$ cat config.mk
export PLATFORM = asap7
export DESIGN_NAME = dac_scan_seq
export DESIGN_NICKNAME = d
export VERILOG_FILES = /design/src/rtl/dac_scan_seq.sv
export SDC_FILE = /design/constraint.sdc
export NUM_CORES = 1
export LEC_CHECK = 0
export BUFFER_PORTS_ARGS = -buffer_cell BUFx3_ASAP7_75t_R
export CAP_MARGIN = 20
export CORE_MARGIN = 1.5
export CORE_UTILIZATION = 48
export CORNER = BC
export CTS_CLUSTER_DIAMETER = 15
export DETAILED_ROUTE_END_ITERATION = 8
export GPL_TIMING_DRIVEN = 0
export PLACE_DENSITY = 0.76
export SYNTH_ARGS = -nofsm -noshare
export SYNTH_HDL_FRONTEND = slang
export SYNTH_SLANG_ARGS = --single-unit
$ cat constraint.sdc
# times in ps, capacitances in fF
create_clock -name clk -period 560 [get_ports clk]
set_input_delay 84 -clock clk [delete_from_list [all_inputs] [get_ports clk]]
set_output_delay 84 -clock clk [all_outputs]
set_load 2 [all_outputs]
$ cat src/rtl/dac_scan_seq.sv
// DAC code scan sequencer: steps a one-hot DAC channel from code_start to code_stop,
// writing each code, waiting for settling, then handing the step to an external counter.
module dac_scan_seq #(
  parameter int unsigned CLK_FREQ  = 50000000,
  parameter int unsigned SETTLE_US = 10
) (
  input  logic        clk,
  input  logic        nRES,
  input  logic        start,
  input  logic        abort,
  input  logic [3:0]  ch_mask,
  input  logic [11:0] code_start,
  input  logic [11:0] code_stop,
  input  logic [11:0] code_step,
  input  logic        gate_done,
  output logic        we32,
  output logic [7:0]  addr,
  output logic [31:0] data_in32,
  output logic        startStep,
  output logic        busy,
  output logic        done,
  output logic        err,
  output logic [11:0] cur_code,
  output logic [12:0] step_idx
);

  localparam int unsigned SETTLE_CYC = (CLK_FREQ / 1000000) * SETTLE_US;
  localparam int unsigned CNT_W      = (SETTLE_CYC > 1) ? $clog2(SETTLE_CYC) : 1;
  localparam int unsigned CODE_W     = 12;
  localparam int unsigned IDX_W      = 13;
  localparam logic [CNT_W-1:0] CNT_LOAD = CNT_W'(SETTLE_CYC - 1);
  localparam logic [7:0]       REG_ADDR = 8'h0D;

  typedef enum logic [2:0] {
    S_IDLE,
    S_LOAD,
    S_WRITE,
    S_SETTLE,
    S_COUNT,
    S_NEXT,
    S_DONE
  } state_t;

  state_t             r_state;
  state_t             w_state_n;

  logic               r_run;
  logic [3:0]         r_mask;
  logic [CODE_W-1:0]  r_first;
  logic [CODE_W-1:0]  r_stop;
  logic [CODE_W-1:0]  r_step;
  logic [CNT_W-1:0]   r_cnt;
  logic [CODE_W-1:0]  r_cur;
  logic [IDX_W-1:0]   r_idx;
  logic               r_we32;
  logic [7:0]         r_addr;
  logic [31:0]        r_data;
  logic               r_start_step;
  logic               r_busy;
  logic               r_done;
  logic               r_err;

  logic [3:0]         w_mask_n;
  logic [CODE_W-1:0]  w_first_n;
  logic [CODE_W-1:0]  w_stop_n;
  logic [CODE_W-1:0]  w_step_n;
  logic [CNT_W-1:0]   w_cnt_n;
  logic [CODE_W-1:0]  w_code_n;
  logic [IDX_W-1:0]   w_idx_n;
  logic               w_we_n;
  logic [7:0]         w_addr_n;
  logic [31:0]        w_data_n;
  logic               w_ss_n;
  logic               w_busy_n;
  logic               w_done_n;
  logic               w_err_n;

  logic               w_onehot;
  logic               w_cfg_ok;
  logic [CODE_W:0]    w_sum;
  logic               w_over;

  assign w_onehot = (ch_mask == 4'b1000) || (ch_mask == 4'b0100) ||
                    (ch_mask == 4'b0010) || (ch_mask == 4'b0001);
  assign w_cfg_ok = (code_step != '0) && (code_start <= code_stop) && w_onehot;

  // Sum kept one bit wider so a carry out of 4095 ends the scan instead of wrapping.
  assign w_sum  = {1'b0, r_cur} + {1'b0, r_step};
  assign w_over = w_sum[CODE_W] || (w_sum[CODE_W-1:0] > r_stop);

  // Reset release is retimed: the FSM ignores start until one edge after nRES rises.
  always_ff @(posedge clk or negedge nRES) begin
    if (!nRES) begin
      r_run <= 1'b0;
    end else begin
      r_run <= 1'b1;
    end
  end

  // State and registered outputs.
  always_ff @(posedge clk or negedge nRES) begin
    if (!nRES) begin
      r_state      <= S_IDLE;
      r_mask       <= '0;
      r_first      <= '0;
      r_stop       <= '0;
      r_step       <= '0;
      r_cnt        <= '0;
      r_cur        <= '0;
      r_idx        <= '0;
      r_we32       <= 1'b0;
      r_addr       <= '0;
      r_data       <= '0;
      r_start_step <= 1'b0;
      r_busy       <= 1'b0;
      r_done       <= 1'b0;
      r_err        <= 1'b0;
    end else begin
      r_state      <= w_state_n;
      r_mask       <= w_mask_n;
      r_first      <= w_first_n;
      r_stop       <= w_stop_n;
      r_step       <= w_step_n;
      r_cnt        <= w_cnt_n;
      r_cur        <= w_code_n;
      r_idx        <= w_idx_n;
      r_we32       <= w_we_n;
      r_addr       <= w_addr_n;
      r_data       <= w_data_n;
      r_start_step <= w_ss_n;
      r_busy       <= w_busy_n;
      r_done       <= w_done_n;
      r_err        <= w_err_n;
    end
  end

  // Next-state and next-output logic; outputs are decided one cycle ahead and registered.
  always_comb begin
    w_state_n = r_state;
    w_mask_n  = r_mask;
    w_first_n = r_first;
    w_stop_n  = r_stop;
    w_step_n  = r_step;
    w_cnt_n   = r_cnt;
    w_code_n  = r_cur;
    w_idx_n   = r_idx;
    w_we_n    = 1'b0;
    w_ss_n    = 1'b0;
    w_done_n  = 1'b0;
    w_err_n   = 1'b0;

    unique case (r_state)
      S_IDLE: begin
        if (start && r_run && !abort) begin
          if (w_cfg_ok) begin
            w_state_n = S_LOAD;
            w_mask_n  = ch_mask;
            w_first_n = code_start;
            w_stop_n  = code_stop;
            w_step_n  = code_step;
          end else begin
            w_err_n = 1'b1;
          end
        end
      end
      S_LOAD: begin
        w_code_n  = r_first;
        w_idx_n   = '0;
        w_cnt_n   = CNT_LOAD;
        w_we_n    = 1'b1;
        w_state_n = S_WRITE;
      end
      // The write cycle already counts as the first settling cycle.
      S_WRITE, S_SETTLE: begin
        if (r_cnt == '0) begin
          w_ss_n    = 1'b1;
          w_state_n = S_COUNT;
        end else begin
          w_cnt_n   = r_cnt - CNT_W'(1);
          w_state_n = S_SETTLE;
        end
      end
      S_COUNT: begin
        if (gate_done) begin
          w_state_n = S_NEXT;
        end
      end
      S_NEXT: begin
        if (w_over) begin
          w_done_n  = 1'b1;
          w_state_n = S_DONE;
        end else begin
          w_code_n  = w_sum[CODE_W-1:0];
          w_idx_n   = r_idx + IDX_W'(1);
          w_cnt_n   = CNT_LOAD;
          w_we_n    = 1'b1;
          w_state_n = S_WRITE;
        end
      end
      S_DONE: begin
        w_state_n = S_IDLE;
      end
      default: begin
        w_state_n = S_IDLE;
      end
    endcase

    // Abort overrides every other event of the same cycle.
    if (abort && (r_state != S_IDLE)) begin
      w_state_n = S_IDLE;
      w_code_n  = r_cur;
      w_idx_n   = r_idx;
      w_cnt_n   = '0;
      w_we_n    = 1'b0;
      w_ss_n    = 1'b0;
      w_done_n  = 1'b0;
    end

    w_busy_n = (w_state_n != S_IDLE);
    w_addr_n = w_we_n ? REG_ADDR : 8'h00;
    w_data_n = {16'h0000, w_mask_n, w_code_n};
  end

  assign we32      = r_we32;
  assign addr      = r_addr;
  assign data_in32 = r_data;
  assign startStep = r_start_step;
  assign busy      = r_busy;
  assign done      = r_done;
  assign err       = r_err;
  assign cur_code  = r_cur;
  assign step_idx  = r_idx;

endmodule
==> key figures, run 1 <==
CTS
  • Root buf cell: BUFx4
  • CTS tree: done
  • Clock slew at reported path FFs: between 15 and 20 ps
  • Max Root-Sink Buffers: 2
  • Inserted Clock Buffers: 9
  • # resized after CTS: 0
  • Cts hold-fix bufs: 0
  • Worst-Skew Late Latency: approximately 50 ps
  • Post-CTS setup buffer count: 0
  • H-tree levels: 3
  • Total clock sinks: between 80 and 90

Cells and area
  • Nets@finish: about 900
  • Final Non-Filler Cells: roughly 950
  • Layout cell share with drive strength beyond 1: about 38%
  • Antenna Diode Count: 0
  • P&R area growth vs syn: 20.68%

STA
  • Setup Viol. Count Final: 0
  • Max-slew violation count: 0
  • Setup TNS: 0 ps
  • Tightest Pin Transition: 91.20 ps
  • Setup ws final: approximately 140 ps
  • Hold_ws: 37.13 ps
  • Worst slew margin: between 70% and 80%
  • Endpoints failing hold: 0
  • RSZ-0062 raised after global routing: no
  • F_max: roughly 2400 MHz
  • Final Critical Period: 424.0 ps
  • Period utilization: 75.72%
  • Clock Skew: 3.451 ps

Placed design
  • Hpwl dp: around 1500 µm
  • DP Worst Slack: around 140 ps
  • RePlAce Congestion: 0.5764
  • Port bufs: 93
  • Placed Cells incl. Taps: approximately 940

Synthesis
  • Synth area leader: DFFASRHQNx1
  • FF+latch count, synth: a little over 80
  • Most common cell in the netlist: INVx1
  • Async S/R FF share, synth: 100.0%
  • Synth warnings: 1
  • Gate Count Post-Synth: about 650
  • Synth area leaders: DFFASRHQNx1 37%, AO21x1 6.2%, NOR2x1 5.1%
  • Syn_area_per_cell: between 0.1 and 0.15 µm²
  • Area share of the leading cell type in the synthesized netlist: roughly 37%
  • Sequential-to-total area share from yosys stat: around 37%
  • Mapped cell area: ~85 µm²
  • Top cells by count, synth: 84 x INVx1, 83 x DFFASRHQNx1, 61 x AO21x1, 52 x BUFx2, 50 x NOR2x1
  • Top_reg_cell synth: DFFASRHQNx1
  • Synth cell types: a little over 50

GRT
  • Grt ovf: 0
  • Total global-route track usage: between 8 and 9%
  • Largest net degree at the start of global routing: 56
  • Global-route wire length before repair: 2927 µm
  • Vias in the first global route: about 5800

Min path
  • Min-delay worst type: input pin to asynchronous set/reset pin

Floorplanning
  • Initial core utilization: about half
  • Die Wd: 16.34 µm
  • I/O pin total: roughly 120
  • Full die area: between 200 and 300 µm²
  • Die height: ~16 µm
  • Core Region: between 150 and 200 µm²
  • Std-Cell Rows: 48

Critical path
  • R2R setup slack: 136 ps
  • Req. time, crit path: a little under 600 ps
  • Worst EP arrival: about 460 ps
  • CP Max Fanout: 10
  • Worst setup path category: flip-flop to flip-flop
  • CP Launch Type: flip-flop
  • Crit end category: flip-flop

Route
  • DR pass1 iterations: 4
  • DR iter-0 viols: about 140
  • Wire per inst: around 2.0 µm
  • Via count: between 6000 and 7000
  • Residual DRC: 0
  • Post-route antenna net violation count: 0
  • Final wirelength: between 1500 and 2000 µm
  • DR vias/cell: ~6.9

Power
  • Maximum VDD drop: 4.911 mV
  • Cell Pwr Density: between 15000 and 20000 nW/µm²
  • Leak: approximately 57 nW
  • Design Power: between 1.5 and 2 mW

Job
  • Total of max-cap violations: 0

Run status
  • Status: finished clean
sequential cells by signal (all words and copies together) (netlist names):
name and flops:
step_idx 13, r_first 12, r_step 12, r_stop 12, cur_code 11, r_cnt 9, r_mask 3, r_state 3
data_in32 2, addr 1, busy 1, done 1, err 1, r_run 1, startStep 1
through the flow:
step	instance area (µm²)	utilization (%)
detailed placement	101.2	58.76
global route	103.1	59.86
floorplan	89.90	-
finish	103.1	59.86
global placement	100.8	58.57
CTS	103.1	59.86
cell usage in the layout, fill, tap and decap left out, types with 11 or more instances in the layout:
cell type,Yosys,layout
BUFx3,3,96
INVx1,84,84
TIEHIx1,1,84
DFFASRHQNx1,83,83
AO21x1,61,61
BUFx2,52,52
NOR2x1,50,50
NAND2x1,30,30
AND2x2,29,29
AND3x1,24,24
XNOR2x2,24,24
OA211x2,24,24
TIELOx1,1,21
OA21x2,18,18
OR3x1,17,17
OAI21x1,15,15
MAJx2,14,14
OR2x2,13,13
XOR2x2,11,11
power breakdown:
part	leakage [nW]	total, mW	internal (mW)	switching, mW
Clock	1.52	0.156	0.0771	0.0790
Combinational	46.2	1.27	0.683	0.590
Sequential	9.60	0.445	0.340	0.104
Total	57.3	1.87	1.10	0.773
metal layers:
metal | part of all wire, % | vias up | wire length [µm] | track usage [%]
M2 | 37 | 3612 | 695 | 19.72
M3 | 47 | 447 | 871 | 16.31
M6 | 0 | 0 | 0 | 0
M7 | 0 | - | 0 | 0
M4 | 11 | 84 | 212 | 2.893
M5 | 4.8 | 0 | 89 | 2.855
M1 | - | 2457 | - | -
logic make-up after synthesis:
family,Yosys count,synth area share [%]
other cells,2,0.1024
fa+ha+maj,15,2.390
compound gates,164,21.91
simple gates,196,21.05
xor+xnor,39,7.393
buf+inv,146,10.31
flops,83,36.84
critical path, cell delays in order (launching register included):
cell,delay (ps)
DFFASRHQNx1,58
NOR2x1,16
FAx1,22
MAJx2,26
MAJx2,26
NOR3x1,22
AO211x2,25
AND4x1,31
XNOR2x2,28
OR5x1,31
AO32x2,35
OAI21x1,25
INVx4,12
BUFx12f,18
NAND2x1,10
AND3x2,20
final cells by class:
cell class / count / area [µm²]
fill: 1013 / 69.11
timing repair buffer: 94 / 8.456
clock inverter: 3 / 0.2187
tap: 96 / 2.799
tie: 105 / 4.593
clock buffer: 13 / 1.677
buffer: 61 / 5.045
multi-input combinational: 414 / 45.04
inverter: 85 / 3.762
sequential: 83 / 31.46
path summary, 6_finish.rpt:
kind / cells after the start / startpoint / endpoint
hold / removal: 1 / nRES / r_cnt[0]
max in group asynchronous: 2 / nRES / cur_code[7]
min in group clk: 1 / r_cnt[2] / r_cnt[2]
setup reg to reg: 15 / cur_code[0] / step_idx[1]
setup / recovery: 15 / cur_code[0] / step_idx[1]
hold reg to reg: 1 / r_cnt[2] / r_cnt[2]
Power figures use the tool's default switching activity.
==> run 2, diff against run 1 <==
--- a/config.mk
+++ b/config.mk
@@ -5,6 +5,7 @@
 export SDC_FILE = /design/constraint.sdc
 export NUM_CORES = 1
 export LEC_CHECK = 0
+export ABC_AREA = 1
 export BUFFER_PORTS_ARGS = -buffer_cell BUFx3_ASAP7_75t_R
 export CAP_MARGIN = 20
 export CORE_MARGIN = 1.5
@@ -13,7 +14,7 @@
 export CTS_CLUSTER_DIAMETER = 15
 export DETAILED_ROUTE_END_ITERATION = 8
 export GPL_TIMING_DRIVEN = 0
-export PLACE_DENSITY = 0.76
+export PLACE_DENSITY = 0.78
 export SYNTH_ARGS = -nofsm -noshare
 export SYNTH_HDL_FRONTEND = slang
 export SYNTH_SLANG_ARGS = --single-unit
==> constraint.sdc (replaced) <==
# times in ps, capacitances in fF
create_clock -name clk -period 360 [get_ports clk]
set_input_delay 54 -clock clk [delete_from_list [all_inputs] [get_ports clk]]
set_output_delay 54 -clock clk [all_outputs]
set_load 2 [all_outputs]
==> run 2 against run 1 <==
Against the previous run:
- non-clock buffer count grew 25
- register-to-register slack lost 130 ps
- worst setup slack lost 130 ps
==> key figures, run 2 <==
Synthesis
  • Gate Count Post-Synth: 757 (was 645)
  • Async S/R FF share, synth: 100.0% (unchanged)
  • Top cells by count, synth: 123 x NOR2x1, 111 x INVx1, 83 x DFFASRHQNx1, 68 x NAND2x1, 63 x AO21x1 (was 84 x INVx1, 83 x DFFASRHQNx1, 61 x AO21x1, 52 x BUFx2, 50 x NOR2x1)
  • FF+latch count, synth: 83 (unchanged)
  • Synth area leader: DFFASRHQNx1 (unchanged)
  • Sequential-to-total area share from yosys stat: 33.46% (was 36.84%)
  • Top_reg_cell synth: DFFASRHQNx1 (unchanged)
  • Syn_area_per_cell: 0.1242 µm² (was 0.1324 µm²)
  • Area share of the leading cell type in the synthesized netlist: 33.46% (was 36.84%)
  • Synth area leaders: DFFASRHQNx1 33%, NOR2x1 11%, OAI21x1 6.5% (was DFFASRHQNx1 37%, AO21x1 6.2%, NOR2x1 5.1%)
  • Mapped cell area: 94.03 µm² (was 85.40 µm²)
  • Most common cell in the netlist: NOR2x1 (was INVx1)
  • Synth cell types: 42 (was 51)
  • Synth warnings: 1 (unchanged)

Min path
  • Min-delay worst type: input pin to asynchronous set/reset pin (unchanged)

CTS
  • CTS tree: done (unchanged)
  • Max Root-Sink Buffers: 2 (unchanged)
  • Inserted Clock Buffers: 9 (unchanged)
  • Cts hold-fix bufs: 0 (unchanged)
  • Root buf cell: BUFx4 (unchanged)
  • Total clock sinks: 83 (unchanged)
  • Clock slew at reported path FFs: 20 ps (was 19 ps)
  • Worst-Skew Late Latency: 49 ps (about the same)
  • H-tree levels: 3 (unchanged)

GRT
  • Total global-route track usage: 8.348% (was 8.540%)
  • Grt ovf: 0 (unchanged)
  • Global-route wire length before repair: 3095 µm (was 2927 µm)
  • Largest net degree at the start of global routing: 60 (was 56)
  • Vias in the first global route: 6366 (was 5814)

Run status
  • Status: finished clean (unchanged)

Cells and area
  • Nets@finish: 1042 (was 899)
  • Antenna Diode Count: 0 (unchanged)
  • Final Non-Filler Cells: 1102 (was 954)
  • Multi-input gate area: 53.39 µm² (was 45.04 µm²)
  • Most frequent cells in the layout: 124 x BUFx3, 122 x NOR2x1, 109 x INVx1 (was 96 x BUFx3, 84 x INVx1, 84 x TIEHIx1)
  • Register Area: 31.46 µm² (unchanged)
  • P&R area growth vs syn: 22.17% (was 20.68%)
  • Layout cell share with drive strength beyond 1: 29.30% (was 38.00%)
  • Fillers: 1077 (was 1013)
  • Max reg flops: 13 (unchanged)
  • Post-layout util: 59.88% (was 59.86%)
  • Commonest non-fill, non-tap cell in the layout: BUFx3 (unchanged)

Floorplanning
  • Die Wd: 17.00 µm (was 16.34 µm)
  • Full die area: 288.9 µm² (was 266.9 µm²)
  • I/O pin total: 115 (unchanged)
  • Initial core utilization: 49.01% (was 49.60%)
  • Std-Cell Rows: 51 (was 48)
  • Core Region: 191.8 µm² (was 172.2 µm²)
  • Die height: 17.00 µm (was 16.34 µm)

Route
  • Residual DRC: 0 (unchanged)
  • Via count: 6934 (was 6600)
  • Wire per inst: 1.770 µm (was 1.960 µm)
  • Final wirelength: 1950 µm (was 1870 µm)
  • DR pass1 iterations: 4 (unchanged)
  • DR vias/cell: 6.292 (was 6.918)
  • Post-route antenna net violation count: 0 (unchanged)
  • DR iter-0 viols: 77 (was 143)

STA
  • Setup Viol. Count Final: 0 (unchanged)
  • Endpoints failing hold: 0 (unchanged)
  • Max-slew violation count: 0 (unchanged)
  • Setup ws final: 3.077 ps (was 136.0 ps)
  • Worst slew margin: 72.74% (was 71.50%)
  • F_max: 2802 MHz (was 2358 MHz)
  • Clock Skew: 3.517 ps (was 3.451 ps)
  • Final Critical Period: 356.9 ps (was 424.0 ps)
  • Tightest Pin Transition: 87.23 ps (was 91.20 ps)
  • RSZ-0062 raised after global routing: yes (was no)
  • Period utilization: 99.15% (was 75.72%)

Critical path
  • CP Launch Type: flip-flop (unchanged)
  • Req. time, crit path: 395 ps (was 595 ps)
  • Worst EP arrival: 392 ps (was 460 ps)
  • Crit end category: flip-flop (unchanged)
  • CP Max Fanout: 10 (unchanged)
  • R2R cell count: 19 (was 15)
  • Worst setup path category: flip-flop to flip-flop (unchanged)

Placed design
  • Port bufs: 93 (unchanged)
  • Placed Cells incl. Taps: 1056 (was 938)
  • DP Worst Slack: -45.84 ps (was 143.0 ps)
  • RePlAce Congestion: 0.5763 (was 0.5764)
  • Hpwl dp: 1563 µm (was 1486 µm)

Power
  • Maximum VDD drop: 8.283 mV (was 4.911 mV)
  • Cell Pwr Density: 29370 nW/µm² (was 18180 nW/µm²)
  • Design Power: 3.374 mW (was 1.873 mW)
  • Leak: 63.02 nW (was 57.29 nW)

Job
  • Total of max-cap violations: 0 (unchanged)
-- run 2: cell families after synthesis --
| logic type | synth area share [%] |
|---|---|
| xor+xnor | 6.016 |
| simple gates | 27.52 |
| fa+ha+maj | 0.9149 |
| flops | 33.46 |
| other cells | 0.09304 |
| compound gates | 21.86 |
| buf+inv | 10.13 |
-- run 2: final cells by class --
type | instances | area share (%)
Sequential cell | 83 | 27.39
Multi-Input combinational cell | 501 | 46.48
Clock buffer | 12 | 1.079
Inverter | 115 | 4.506
Timing Repair inverter | 1 | 0.05077
Buffer | 56 | 3.896
Clock inverter | 3 | 0.2411
Tap cell | 102 | 2.589
Tie cell | 105 | 3.998
Timing Repair Buffer | 124 | 9.773
-- run 2: worst max-delay path, cell delays in order, from the launching register on --
cell	delay [ps]
DFFASRHQNx1	50
NOR2x1	19
BUFx3	18
NOR2x1	9
OAI21x1	16
NAND2x2	13
AOI21x1	11
AOI21x1	15
XNOR2x2	36
OAI21x1	15
NOR2x2	13
NAND3x1	17
BUFx3	16
NOR2x1	8
AOI21x1	11
OAI21x1	14
NAND2x2	18
BUFx6f	21
NAND2x1	10
OAI21x1	6
-- run 2: where the power goes --
| group | switching, mW | internal, mW | total, mW |
|---|---|---|---|
| registers | 0.154 | 0.529 | 0.683 |
| clock network | 0.123 | 0.0852 | 0.208 |
| logic | 1.40 | 1.08 | 2.48 |
-- run 2: path summary, 6_finish.rpt --
path / startpoint / endpoint / slack, ps
worst max-delay path: r_step[0] / step_idx[7] / 3
worst min-delay path: nRES / r_step[2] / 8
worst max register to register: r_step[0] / step_idx[7] / 3
worst min register to register: step_idx[10] / step_idx[10] / 38
max in group asynchronous: nRES / step_idx[2] / 279
min in group clk: code_step[6] / r_step[6] / 15
-- run 2: through the flow --
stage	hold slack (ps)	TNS (ps)	area, µm²
after floorplan	36.96	0	98.60
after global placement	37.77	-674.5	109.7
after detailed placement	38.30	-820.6	110.0
after CTS	8.318	0	113.2
after global routing	7.809	-272.4	114.9
final	8.434	0	114.9
-- run 2: per-layer routing --
metal | GRT usage, % | wire [µm]
M7 | 0 | 0
M4 | 2.165 | 207
M6 | 0 | 0
M3 | 17.05 | 970
M2 | 19.02 | 698
M5 | 2.418 | 73
-- run 2: repair_timing --
item | 4_1_cts | 5_1_grt
endpoints found under the setup margin | 36 | 35
setup buffers | 18 | 12
gates resized for setup | 1 | 10
pin swaps | 6 | 20
cloned | 0 | 1
==> run 3, diff against run 2 <==
--- a/config.mk
+++ b/config.mk
@@ -9,12 +9,12 @@
 export BUFFER_PORTS_ARGS = -buffer_cell BUFx3_ASAP7_75t_R
 export CAP_MARGIN = 20
 export CORE_MARGIN = 1.5
-export CORE_UTILIZATION = 48
+export CORE_UTILIZATION = 53
 export CORNER = BC
 export CTS_CLUSTER_DIAMETER = 15
 export DETAILED_ROUTE_END_ITERATION = 8
 export GPL_TIMING_DRIVEN = 0
-export PLACE_DENSITY = 0.78
+export PLACE_DENSITY = 0.85
 export SYNTH_ARGS = -nofsm -noshare
 export SYNTH_HDL_FRONTEND = slang
 export SYNTH_SLANG_ARGS = --single-unit
==> run 3 against run 2 <==
Against the previous run:
- sequential share of layout area is 0.20 points higher
- non-clock buffer count is 6 lower
- global-route usage is 0.59 points higher
- register-to-register slack barely moved
- critical path depth down 1
- clock power rose by 10%
- highest routed layer unchanged
- sequential power hardly changed
- wire length decreased by 0.56%
==> key figures, run 3 (synthesized netlist as in run 2, its figures left out) <==
Cells and area
  • Nets@finish: 1035 (was 1042)
  • Final Non-Filler Cells: 1090 (was 1102)
  • Commonest non-fill, non-tap cell in the layout: NOR2x1 (was BUFx3)
  • Antenna Diode Count: 0 (unchanged)
  • Max reg flops: 13 (unchanged)
  • Fillers: 948 (was 1077)
  • Layout cell share with drive strength beyond 1: 28.57% (was 29.30%)
  • Post-layout util: 66.24% (was 59.88%)
  • Most frequent cells in the layout: 123 x NOR2x1, 118 x BUFx3, 109 x INVx1 (was 124 x BUFx3, 122 x NOR2x1, 109 x INVx1)
  • P&R area growth vs syn: 21.29% (was 22.17%)

STA
  • Clock Skew: 3.454 ps (was 3.517 ps)
  • Worst slew margin: 68.04% (was 72.74%)
  • Setup TNS: 0 ps (unchanged)
  • Final Critical Period: 356.0 ps (was 356.9 ps)
  • Setup Viol. Count Final: 0 (unchanged)
  • Tightest Pin Transition: 102.3 ps (was 87.23 ps)
  • Endpoints failing hold: 0 (unchanged)
  • Max-slew violation count: 0 (unchanged)
  • RSZ-0062 raised after global routing: yes (unchanged)
  • F_max: 2809 MHz (was 2802 MHz)
  • Period utilization: 98.90% (was 99.15%)

Job
  • Total of max-cap violations: 0 (unchanged)

GRT
  • Total global-route track usage: 8.942% (was 8.348%)
  • Global-route wire length before repair: 3095 µm (unchanged)
  • Vias in the first global route: 6474 (was 6366)
  • Routing usage on M3: 18.15% (was 17.05%)
  • Grt ovf: 0 (unchanged)
  • Largest net degree at the start of global routing: 61 (was 60)
  • M4 usage in global routing: 1.845% (was 2.165%)
  • Top Usage Layer GRT: M2 (unchanged)
  • GR Util M2: 20.03% (was 19.02%)

Floorplanning
  • Core Region: 172.2 µm² (was 191.8 µm²)
  • Full die area: 266.3 µm² (was 288.9 µm²)
  • Std-Cell Rows: 48 (was 51)
  • Die height: 16.32 µm (was 17.00 µm)
  • Initial core utilization: 54.62% (was 49.01%)
  • I/O pin total: 115 (unchanged)
  • Die Wd: 16.32 µm (was 17.00 µm)

Placed design
  • Hpwl dp: 1553 µm (was 1563 µm)
  • Port bufs: 93 (unchanged)
  • Placed Cells incl. Taps: 1050 (was 1056)
  • RePlAce Congestion: 0.5811 (was 0.5763)

Route
  • DR vias/cell: 6.370 (was 6.292)
  • DRT M2 WL: 669 µm (was 698 µm)
  • Via count: 6943 (was 6934)
  • Residual DRC: 0 (unchanged)
  • Post-route antenna net violation count: 0 (unchanged)
  • Routed M3 length: 975 µm (was 970 µm)
  • Wire per inst: 1.779 µm (was 1.770 µm)
  • DR iter-0 viols: 122 (was 77)
  • Final wirelength: 1939 µm (was 1950 µm)
  • Routed wl M4: 200 µm (was 207 µm)
  • DR pass1 iterations: 4 (unchanged)

CTS
  • H-tree levels: 3 (unchanged)
  • CTS tree: done (unchanged)
  • Inserted Clock Buffers: 9 (unchanged)
  • Total clock sinks: 83 (unchanged)
  • Worst-Skew Late Latency: 49 ps (about the same)
  • Clock slew at reported path FFs: 20 ps (about the same)
  • Root buf cell: BUFx4 (unchanged)
  • Max Root-Sink Buffers: 2 (unchanged)

Critical path
  • CP Launch Type: flip-flop (unchanged)
  • Capture point of the worst reg-to-reg path: r_cnt[5] (was step_idx[7])
  • Reg2reg start: cur_code[0] (was r_step[0])
  • Crit end category: flip-flop (unchanged)
  • Worst EP arrival: 392 ps (about the same)
  • R2R cell count: 18 (was 19)
  • Req. time, crit path: 396 ps (was 395 ps)
  • R2R setup slack: 4 ps (was 3 ps)
  • CP Max Fanout: 6 (was 10)
  • Worst setup path category: flip-flop to flip-flop (unchanged)

Min path
  • Min-delay worst type: input pin to asynchronous set/reset pin (unchanged)

Power
  • Leak: 62.36 nW (was 63.02 nW)
  • Maximum VDD drop: 8.121 mV (was 8.283 mV)
  • Cell Pwr Density: 29290 nW/µm² (was 29370 nW/µm²)

Run status
  • Status: finished clean (unchanged)
==> run 3: cell type report <==
type                    count  area [µm²]  share of cell area [%]
plain buffers              56       4.505                   3.950
clock buffers              13       1.473                   1.291
clock inverters             3      0.2479                  0.2173
inverters                 115       5.161                   4.526
multi-input cells         501       53.07                   46.54
flip-flops and latches     83       31.46                   27.59
well taps                  96       2.799                   2.455
tie cells                 105       4.593                   4.027
repair buffers            118       10.73                   9.409
==> run 3: report_power, final <==
group          switching [mW]  internal (mW)
clock network           0.126          0.103
registers               0.157          0.529
logic                    1.38           1.05
==> run 3: worst max-delay path by stage <==
stage,from,to,slack (ps)
final,cur_code[0],r_cnt[5],4
after global routing,r_step[0],r_cnt[8],-8
after CTS,cur_code[1],r_cnt[7],5
after detailed placement,r_step[0],r_cnt[0],-46
after global placement,r_step[0],r_cnt[0],-42
after floorplan,cur_code[1],r_cnt[0],0.05
==> run 3: metrics by stage <==
| stage | setup WS, ps | area [µm²] | power [mW] | hold slack, ps |
|---|---|---|---|---|
| after global placement | -41.81 | 109.5 | 2.983 | 37.94 |
| after global routing | -8.330 | 114.0 | 3.460 | 6.906 |
| final | 3.963 | 114.0 | 3.340 | 7.517 |
| after CTS | 4.725 | 112.8 | 3.272 | 8.658 |
| after detailed placement | -45.63 | 109.9 | 3.007 | 38.24 |
| after floorplan | 0.05468 | 98.60 | 2.706 | 36.96 |
==> run 3: metal layers <==
| metal | part of all wire, % | vias up |
|---|---|---|
| M3 | 50 | 425 |
| M2 | 35 | 3702 |
| M5 | 4.9 | 0 |
| M4 | 10 | 93 |
| M7 | 0 | - |
| M1 | - | 2723 |
| M6 | 0 | 0 |
==> run 3: worst max-delay path, cell delays in order (launching register included) <==
cell	delay, ps
DFFASRHQNx1	52
NOR2x1	19
BUFx3	17
NOR2x1	9
OAI21x1	20
AOI21x1	17
OAI21x1	21
AND2x2	18
OAI21x1	9
NAND2x1	17
NOR2x1	17
NAND3x1	22
NOR2x1	11
OAI21x1	15
AOI21x1	21
AOI21x1	17
BUFx6f	18
NOR2x1	9
NOR2x1	8
==> run 3: repair_timing <==
action,CTS,global route
setup buffers,13,11
resized for setup,2,6
endpoints found under the setup margin,36,33
hold buffers,0,0
pin swaps,5,14
